[src/rtl/flow_fifo_pkg.sv]
// Shared defaults and pause-state encoding for the flow_fifo lane buffer.
package flow_fifo_pkg;

  localparam int DEF_DATA_WIDTH = 8;
  localparam int DEF_ADDR_WIDTH = 3;
  localparam int DEF_AF_THRESH  = 6;
  localparam int DEF_AE_THRESH  = 2;

  typedef enum logic {
    RUN   = 1'b0,
    PAUSE = 1'b1
  } pause_state_e;

endpackage

[src/rtl/flow_fifo_mem.sv]
// Storage array for flow_fifo: one synchronous write port and one registered read port.
module flow_fifo_mem #(
  parameter int DATA_WIDTH = 8,
  parameter int ADDR_WIDTH = 3
) (
  input  logic                  clk,
  input  logic                  reset,
  input  logic                  wr_en,
  input  logic [ADDR_WIDTH-1:0] wr_addr,
  input  logic [DATA_WIDTH-1:0] wr_data,
  input  logic                  rd_en,
  input  logic [ADDR_WIDTH-1:0] rd_addr,
  output logic [DATA_WIDTH-1:0] rd_data
);

  localparam int DEPTH = 1 << ADDR_WIDTH;

  logic [DATA_WIDTH-1:0] mem [DEPTH];

  // NOTE: the array has no reset; it only holds data behind the pointers, and a reset
  // would turn it from a RAM into a large bank of resettable flops.
  always_ff @(posedge clk) begin
    if (wr_en) mem[wr_addr] <= wr_data;
  end

  // A same-edge write to rd_addr (full FIFO, read+write) returns the old word.
  always_ff @(posedge clk) begin
    if (reset)      rd_data <= '0;
    else if (rd_en) rd_data <= mem[rd_addr];
  end

endmodule

[src/rtl/flow_fifo.sv]
// Lane FIFO with registered status flags and hysteretic pause for the data-flow controller.
// Define FLOW_FIFO_STICKY_ERR_EN to make fifo_error hold until reset instead of pulsing.
module flow_fifo
  import flow_fifo_pkg::*;
#(
  parameter int DATA_WIDTH = DEF_DATA_WIDTH,
  parameter int ADDR_WIDTH = DEF_ADDR_WIDTH,
  parameter int AF_THRESH  = DEF_AF_THRESH,
  parameter int AE_THRESH  = DEF_AE_THRESH
) (
  input  logic                  clk,
  input  logic                  reset,
  input  logic                  write,
  input  logic                  read,
  input  logic [DATA_WIDTH-1:0] data_in,
  output logic [DATA_WIDTH-1:0] data_out,
  output logic                  valid_out,
  output logic                  Fifo_full,
  output logic                  almost_full,
  output logic                  fifo_empty,
  output logic                  almost_empty,
  output logic                  fifo_pause,
  output logic                  fifo_error
);

  localparam int CW = ADDR_WIDTH + 1;
  localparam logic [CW-1:0] DEPTH_LVL = CW'(1 << ADDR_WIDTH);
  localparam logic [CW-1:0] AF_LVL    = CW'(AF_THRESH);
  localparam logic [CW-1:0] AE_LVL    = CW'(AE_THRESH);

  logic [ADDR_WIDTH-1:0] wr_ptr, rd_ptr;
  logic [CW-1:0]         count, count_next;
  logic                  wr_accept, rd_accept, wr_reject, rd_reject, err_next;
  pause_state_e          pause_state, pause_next;

  // NOTE: every signal assigned here gets a default first so no path leaves it
  // unassigned, which would otherwise infer a latch.
  always_comb begin
    rd_accept  = read && (count != '0);
    wr_accept  = write && ((count != DEPTH_LVL) || rd_accept);
    rd_reject  = read && !rd_accept;
    wr_reject  = write && !wr_accept;
    count_next = count;
    case ({wr_accept, rd_accept})
      2'b10:   count_next = count + 1'b1;
      2'b01:   count_next = count - 1'b1;
      default: count_next = count;
    endcase
    pause_next = pause_state;
    if (pause_state == RUN && count_next >= AF_LVL)
      pause_next = PAUSE;
    else if (pause_state == PAUSE && count_next <= AE_LVL)
      pause_next = RUN;
  end

`ifdef FLOW_FIFO_STICKY_ERR_EN
  assign err_next = fifo_error | wr_reject | rd_reject;
`else
  assign err_next = wr_reject | rd_reject;
`endif

  // NOTE: state updates use non-blocking assignments so every register samples the
  // pre-edge values, independent of statement order.
  always_ff @(posedge clk) begin
    if (reset) begin
      wr_ptr       <= '0;
      rd_ptr       <= '0;
      count        <= '0;
      valid_out    <= 1'b0;
      Fifo_full    <= 1'b0;
      almost_full  <= 1'b0;
      fifo_empty   <= 1'b1;
      almost_empty <= 1'b1;
      pause_state  <= RUN;
      fifo_error   <= 1'b0;
    end else begin
      if (wr_accept) wr_ptr <= wr_ptr + 1'b1;
      if (rd_accept) rd_ptr <= rd_ptr + 1'b1;
      count        <= count_next;
      valid_out    <= rd_accept;
      // Flags look at the next occupancy so they line up with the accepting edge.
      Fifo_full    <= (count_next == DEPTH_LVL);
      almost_full  <= (count_next >= AF_LVL);
      fifo_empty   <= (count_next == '0);
      almost_empty <= (count_next <= AE_LVL);
      pause_state  <= pause_next;
      fifo_error   <= err_next;
    end
  end

  assign fifo_pause = (pause_state == PAUSE);

  flow_fifo_mem #(
    .DATA_WIDTH(DATA_WIDTH),
    .ADDR_WIDTH(ADDR_WIDTH)
  ) u_mem (
    .clk     (clk),
    .reset   (reset),
    .wr_en   (wr_accept && !reset),
    .wr_addr (wr_ptr),
    .wr_data (data_in),
    .rd_en   (rd_accept && !reset),
    .rd_addr (rd_ptr),
    .rd_data (data_out)
  );

endmodule

[config.mk]
export PLATFORM = asap7
export DESIGN_NAME = flow_fifo
export DESIGN_NICKNAME = d
export VERILOG_FILES = /design/src/rtl/flow_fifo_pkg.sv /design/src/rtl/flow_fifo_mem.sv /design/src/rtl/flow_fifo.sv
export SDC_FILE = /design/constraint.sdc
export NUM_CORES = 1
export LEC_CHECK = 0
export BUFFER_PORTS_ARGS = -buffer_cell BUFx2_ASAP7_75t_R
export CAP_MARGIN = 20
export CELL_PAD_IN_SITES_DETAIL_PLACEMENT = 2
export CELL_PAD_IN_SITES_GLOBAL_PLACEMENT = 2
export CORE_AREA = 1 1 12.8 13
export CORNER = BC
export CTS_BUF_LIST = BUFx2_ASAP7_75t_R BUFx4_ASAP7_75t_R BUFx8_ASAP7_75t_R
export DETAILED_ROUTE_END_ITERATION = 10
export DIE_AREA = 0 0 13.8 14
export GPL_ROUTABILITY_DRIVEN = 0
export GPL_TIMING_DRIVEN = 1
export PLACE_DENSITY_LB_ADDON = 0.1
export REMOVE_ABC_BUFFERS = 1
export SYNTH_ARGS = -nofsm -noshare
export SYNTH_HDL_FRONTEND = slang
export SYNTH_HIERARCHICAL = 1
export SYNTH_MINIMUM_KEEP_SIZE = 0
export SYNTH_SLANG_ARGS = --single-unit
[constraint.sdc]
# times in ps, capacitances in fF
create_clock -name clk -period 640 [get_ports clk]
set_clock_uncertainty 10 [all_clocks]
set_input_delay 96 -clock clk [delete_from_list [all_inputs] [get_ports clk]]
set_output_delay 96 -clock clk [all_outputs]
set_load 5 [all_outputs]
==> results of run 1 <==
area by class of cell:
class | count | area (um2)
Sequential cell | 89 | 26.0
Clock buffer | 12 | 1.24
Inverter | 35 | 1.65
Clock inverter | 4 | 0.335
Fill cell | 890 | 75.8
Timing Repair Buffer | 27 | 1.98
Multi-Input combinational cell | 306 | 30.3
Tap cell | 88 | 2.57
placed cells by master (no fill, tap or decap):
cell	synthesis	routed
XOR2x1	1	1
INVx3	1	1
AND4x1	8	8
XNOR2x1	1	1
OA22x2	1	1
AND3x1	14	14
AO21x1	56	56
AND2x2	12	12
AO21x2	4	4
BUFx8	0	1
FAx1	1	1
BUFx3	7	1
BUFx2	4	28
OR4x1	3	3
INVx5	0	1
INVx4	0	2
OA21x2	26	26
NOR2x1	58	58
AO221x2	1	1
NAND3x1	2	2
XNOR2x2	3	3
INVx1	28	28
AOI21x1	10	10
NAND2x1	23	23
NOR2x2	1	1
AO22x1	1	1
OR3x1	5	5
INVx2	6	7
DFFHQNx1	89	89
AND5x1	1	1
BUFx4	0	9
OAI21x1	35	35
OR2x2	31	31
AO222x2	8	8
per-layer routing:
layer	vias to the layer above	wire (um)	part of all wire [%]
M7	-	0	0
M6	0	0	0
M5	0	29	2.4
M4	27	41	3.4
M3	100	625	51
M2	2174	521	43
M1	1544	-	-
flip-flops by register name (all words and copies together), names as in the netlist, 3 cells and up:
name           cells
u_mem/mem         64
wr_ptr             3
u_mem/rd_data      8
count              4
rd_ptr             3
worst paths after layout:
check | depth (start not counted) | slack [ps] | to | startpoint
worst min-delay path | 2 | 35 | u_mem/mem[4][7] | u_mem/mem[4][7]
worst max-delay path | 10 | 324 | fifo_pause | count[0]
worst min register to register | 2 | 35 | u_mem/mem[4][7] | u_mem/mem[4][7]
worst max register to register | 10 | 324 | fifo_pause | count[0]
kinds of logic after synthesis:
group                      count (synthesis)
AOI/OAI and AO/OA                        142
xor gates and xnor gates                   5
adders and majority gates                  1
buffers and inverters                     69
DFF                                       89
and+or+nand+nor                          158
per-stage QoR:
| stage | setup WS, ps | total power, mW | utilization [%] | hold slack [ps] | std cells |
|---|---|---|---|---|---|
| 2_1_floorplan | 334 | 0.563 | - | 33.6 | 430 |
| 3_3_place_gp | 283 | 0.601 | 44.7 | 34.5 | 545 |
| 6_report | 324 | 0.716 | 45.8 | 34.9 | 561 |
| 3_5_place_dp | 278 | 0.604 | 44.7 | 34.7 | 545 |
| 4_1_cts | 324 | 0.721 | 45.8 | 35.1 | 561 |
| 5_1_grt | 319 | 0.741 | 45.8 | 36.2 | 561 |
tightest hold or removal path, delay by kind of cell (launching register included):
| kind | cells | cell delay, ps |
|---|---|---|
| AO/OA/AOI/OAI | 1 | 11 |
| flip-flops | 1 | 40 |
| AND/OR/NAND/NOR | 1 | 7 |
power by group:
part | internal, mW | switching [mW] | total (mW)
registers | 0.280 | 0.0386 | 0.318
logic | 0.137 | 0.138 | 0.275
clock network | 0.0484 | 0.0742 | 0.123
total | 0.465 | 0.250 | 0.716
==> flow_summary_export.csv, run 1 <==
group,metric,value,unit
route,vias,3845,
global_routing,grt_pass1_wl,1940,um
layout,area_growth,2.52,%
global_routing,grt_busiest_layer,"M2",
floorplan,die-area,193,um2
global_routing,grt.total_usage,8.04,%
clock_tree,cts_buffer_depth,2,
yosys,syn_area,62.4,um2
route,antenna_left,0,
placement,dpl_cell_area,62.4,um2
route,first_iter_violations,66,
worst_setup_path,critical_path_arrival,348,ps
yosys,synthTopCellsByCount,"89 x DFFHQNx1, 58 x NOR2x1, 56 x AO21x1",
worst_setup_path,cp_slowest_stage_delay,73,ps
yosys,netlist-cell-type-count,33,
timing,fin_tns_setup,0,ps
timing,finalHoldViolations,0,
timing,fin_crit,316,ps
worst_setup_path,worstPathRequired,671,ps
yosys,synth.avg_cell_area,0.135,um2
floorplan,rows,44,
floorplan,pin_count,27,
placement,detailed_place_hpwl,797,um
worst_setup_path,cp_max_fo,11,
global_routing,first_global_vias,3772,
clock_tree,cts_hold_buf,0,
floorplan,die_x,13.8,um
clock_tree,cts_root_buffer,"BUFx4",
yosys,yosysMostFrequentCell,"DFFHQNx1",
worst_setup_path,critPathTopFamily,"simple AND/OR/NAND/NOR gates",
yosys,ys.flop_type,"DFFHQNx1",
global_routing,grt_max_degree,34,
worst_setup_path,start_kind,"flop",
yosys,synthTopCellsByArea,"DFFHQNx1 42%, NOR2x1 8.1%, AO21x1 7.8%",
power,power.density,11200,nW/um2
yosys,synthAdderAreaFrac,0.327,%
global_routing,globalRoute.totalOverflow,0,
worst_setup_path,path_cells,"AND3x1 -> AO21x1 -> OR2x2 -> FAx1 -> INVx1 -> AND5x1 -> NOR2x1 -> AND3x1 -> AOI21x1 -> AO221x2",
min_path,holdCritPathClass,"flop to flop",
global_routing,use_m2,17.6,%
yosys,synth_warnings,33,
yosys,synth_top_area_share,41.6,%
timing,fmax,3160,MHz
floorplan,core_area,140,um2
clock_tree,h-tree-depth,3,
clock_tree,cts.sinks,89,
yosys,synth_comb_area_leader,"compound AO/OA/AOI/OAI gates",
global_routing,m4_usage,1.55,%
route,route.detailed.drc,0,
clock_tree,cts_resized,0,
timing,slew_violations,0,
timing,setup_viol,0,
power,peakVddDrop,1.96,mV
clock_tree,cts_tree,"done",
clock_tree,path_clk_slew,20,ps
worst_setup_path,critPathBufInv,1,
worst_setup_path,critPathCaptureType,"flop",
yosys,synth_top_cell_by_area,"DFFHQNx1",
route,postRouteWirelength,1220,um
layout,final_area,64.0,um2
yosys,ys_async_sr_fraction,0,%
placement,portBuffers,26,
clock_tree,cts_made_buffers,9,
power,leakagePower,39.1,nW
run_status,outcome,"finished clean",
run,drv_cap,0,
clock_tree,postCtsSetupRepairBufs,0,
worst_setup_path,crit_type,"flop to flop",
layout,final_nets,481,
route,drt-vias-per-instance,6.85,
global_routing,grtUsagem3,17.1,%
yosys,synth_compound_area_share,24.1,%
layout,drive_above_1_share,29.0,%
yosys,ys_ff_latch,89,
layout,antenna_cells,0,
yosys,synth-simple-area-share,22.8,%
timing,min_period_over_period,49.4,%
timing,tightest_slew,127,ps
clock_tree,clk_latency,48,ps
timing,slew_headroom,60.3,%
worst_setup_path,crit_top_cell,"AND3x1",
timing,rsz0062_at_grt,"no",
floorplan,fp.dieH,14,um
route,drtPass1Iterations,3,
yosys,synth_cells,464,
worst_setup_path,crit_slowest_cell,"DFFHQNx1",
yosys,synth_xor_xnor_area_share,1.33,%
route,wl_per_cell,2.17,um
yosys,ys_seq_area_share,41.6,%
floorplan,initial_core_util,44.7,%
No activity file was read; power rests on OpenSTA's default activity.
==> run 2: changes to the inputs <==
--- a/config.mk
+++ b/config.mk
@@ -5,15 +5,16 @@
 export SDC_FILE = /design/constraint.sdc
 export NUM_CORES = 1
 export LEC_CHECK = 0
+export ABC_AREA = 1
 export BUFFER_PORTS_ARGS = -buffer_cell BUFx2_ASAP7_75t_R
 export CAP_MARGIN = 20
 export CELL_PAD_IN_SITES_DETAIL_PLACEMENT = 2
 export CELL_PAD_IN_SITES_GLOBAL_PLACEMENT = 2
-export CORE_AREA = 1 1 12.8 13
+export CORE_AREA = 1 1 13.6 13.8
 export CORNER = BC
 export CTS_BUF_LIST = BUFx2_ASAP7_75t_R BUFx4_ASAP7_75t_R BUFx8_ASAP7_75t_R
 export DETAILED_ROUTE_END_ITERATION = 10
-export DIE_AREA = 0 0 13.8 14
+export DIE_AREA = 0 0 14.6 14.8
 export GPL_ROUTABILITY_DRIVEN = 0
 export GPL_TIMING_DRIVEN = 1
 export PLACE_DENSITY_LB_ADDON = 0.1
==> constraint.sdc (replaced) <==
# times in ps, capacitances in fF
create_clock -name clk -period 330 [get_ports clk]
set_clock_uncertainty 10 [all_clocks]
set_input_delay 49.5 -clock clk [delete_from_list [all_inputs] [get_ports clk]]
set_output_delay 49.5 -clock clk [all_outputs]
set_load 5 [all_outputs]
==> run 2 against run 1 <==
Compared with the run above:
- sequential share of layout area decreased by 1.8 points
- wire length increased by 1.8%
- flip-flop and latch count unchanged
- final area increased by 4.7%
- worst setup slack got worse by 250 ps
- synthesized area increased by 4.1%
- largest power group unchanged
- first-iteration DRC count increased by 33%
==> flow_summary_export.csv, run 2 <==
group,metric,value,unit
run_status,outcome,"finished clean",
route,vias,3909,
clock_tree,path_clk_slew,21,ps
layout,drive_above_1_share,15.9,%
power,leakagePower,39.8,nW
timing,slew_violations,0,
timing,finalHoldViolations,0,
min_path,holdCritPathClass,"primary input to flop",
timing,tightest_slew,133,ps
clock_tree,cts_resized,0,
yosys,ys_ff_latch,89,
yosys,synth_warnings,33,
route,wl_per_cell,2.05,um
yosys,synth.avg_cell_area,0.131,um2
floorplan,core_area,159,um2
layout,mostFrequentLayoutCells,"89 x DFFHQNx1, 89 x NOR2x1, 57 x NAND2x1, 57 x AO21x1, 53 x AOI21x1",
yosys,ys.flop_type,"DFFHQNx1",
placement,place_ws,64.3,ps
global_routing,grt_max_degree,31,
global_routing,grt.total_usage,7.55,%
min_path,hp-start,"data_in[2]",
layout,largest_register,"u_mem/mem",
yosys,synthTopCellsByCount,"89 x DFFHQNx1, 89 x NOR2x1, 57 x AO21x1, 57 x NAND2x1, 53 x AOI21x1",
layout,area_growth,3.12,%
route,drtPass1Iterations,4,
timing,fin_crit,259,ps
route,postRouteWirelength,1240,um
clock_tree,cts_tree,"done",
placement,portBuffers,26,
worst_setup_path,critPathCaptureType,"flop",
floorplan,fp.dieH,14.8,um
global_routing,first_global_vias,3927,
floorplan,initial_core_util,40.9,%
worst_setup_path,crit_type,"flop to flop",
layout,antenna_cells,0,
clock_tree,cts_root_buffer,"BUFx4",
worst_setup_path,r2r_setup_slack,71,ps
timing,min_period_over_period,78.5,%
route,first_iter_violations,88,
min_path,min_to,"u_mem/mem[3][2]",
worst_setup_path,worstPathRequired,359,ps
route,antenna_left,0,
floorplan,die_x,14.6,um
timing,rsz0062_at_grt,"no",
floorplan,pin_count,27,
yosys,synth_top_area_share,39.9,%
clock_tree,cts_made_buffers,9,
layout,reg.largest.list,"u_mem/mem: 64 flops, u_mem/rd_data: 8 flops, count: 4 flops",
timing,setup_viol,0,
timing,fmax,3860,MHz
floorplan,die-area,216,um2
global_routing,grt_pass1_wl,1990,um
yosys,ys_async_sr_fraction,0,%
worst_setup_path,critical_path_arrival,288,ps
floorplan,rows,47,
power,total_power,1.63,mW
layout,final_nets,520,
yosys,ys_seq_area_share,39.9,%
worst_setup_path,r2r-start,"count[1]",
clock_tree,clk_latency,49,ps
power,power.density,24300,nW/um2
worst_setup_path,start_kind,"flop",
yosys,netlist-cell-type-count,29,
yosys,synth_top_cell_by_area,"DFFHQNx1",
route,route.detailed.drc,0,
clock_tree,cts_hold_buf,0,
route,drt-vias-per-instance,6.46,
yosys,syn_area,65.0,um2
timing,fin_tns_setup,0,ps
worst_setup_path,reg2reg_to,"fifo_pause",
clock_tree,postCtsSetupRepairBufs,0,
yosys,synth_cells,496,
layout,largest_reg_flops,64,
run,drv_cap,0,
placement,detailed_place_hpwl,887,um
global_routing,globalRoute.totalOverflow,0,
timing,finalWorstSetupSlack,71.1,ps
power,peakVddDrop,3.55,mV
layout,final_core_util,42.2,%
yosys,synthTopCellsByArea,"DFFHQNx1 40%, NOR2x1 12%, AOI21x1 9.5%",
timing,slew_headroom,58.5,%
layout,final_area,67.0,um2
worst_setup_path,cp_max_fo,5,
clock_tree,h-tree-depth,3,
min_path,min_path_cells,2,
clock_tree,cts_buffer_depth,2,
worst_setup_path,worstRegToRegCells,11,
clock_tree,cts.sinks,89,
placement,dpl_cell_area,65.5,um2
run 2: cell count changes after synthesis, sizes merged, moves of 8 or more:
cell	before	now
OAI21	35	24
OR2	31	1
AOI21	10	53
AND2	12	4
NOR2	59	90
AND4	8	0
INV	35	47
OA21	26	10
AO21	60	70
NAND2	23	58
AO222	8	0
run 2: cells by family after synthesis:
kind of cell	after synthesis	share of synthesized area (%)
AO/OA/AOI/OAI	159	25.5
adder cells (fa/ha/maj)	1	0.314
AND/OR/NAND/NOR	169	23.6
buffers and inverters	77	10.4
XOR/XNOR	1	0.247
flip-flops	89	39.9
run 2: area by class of cell:
cell class	instances	area [um2]
repair buffers	30	2.36
well taps	94	2.74
multi-input cells	330	32.3
inverters	47	2.14
fillers	997	92.0
flip-flops and latches	89	26.0
clock buffers	12	1.34
clock inverters	3	0.190
run 2: critical path: stages (launching register included):
cell,delay (ps)
DFFHQNx1,61
NAND2x2,18
OAI21x1,11
NOR2x1,17
INVx2,13
FAx1,28
NOR2x1,21
INVx1,12
NAND3x1,11
NAND2x1,19
AOI21x1,14
NAND2x1,12
run 2: through the flow:
| step | hold slack (ps) | std cells |
|---|---|---|
| global placement | 31.7 | 590 |
| detailed placement | 32.0 | 590 |
| floorplan | 34.0 | 466 |
| finish | 13.7 | 605 |
| CTS | 11.8 | 605 |
| global route | 10.6 | 605 |
run 2: worst max-delay path by stage:
| stage | cells past startpoint | start | to | slack (ps) |
|---|---|---|---|---|
| 2_1_floorplan | 7 | rd_ptr[0] | u_mem/rd_data[3] | 17 |
| 3_3_place_gp | 10 | read | u_mem/mem[4][5] | 68 |
| 3_5_place_dp | 10 | read | u_mem/mem[4][6] | 64 |
| 4_1_cts | 11 | count[1] | fifo_pause | 69 |
| 5_1_grt | 11 | count[1] | fifo_pause | 55 |
| 6_report | 11 | count[1] | fifo_pause | 71 |
run 2: where the power goes:
group          total, mW  leakage (nW)  switching [mW]  internal (mW)
sequential         0.701          12.9          0.0983          0.603
clock              0.236          1.15           0.137         0.0998
combinational      0.694          25.7           0.418          0.276
run 2: layer usage:
metal / vias up / routed length (um) / track usage (%)
M7: - / 0 / 0
M6: 0 / 0 / 0
M5: 0 / 27 / 2.49
M4: 24 / 41 / 1.61
M3: 82 / 595 / 15.1
M2: 2192 / 574 / 17.5
M1: 1611 / - / -
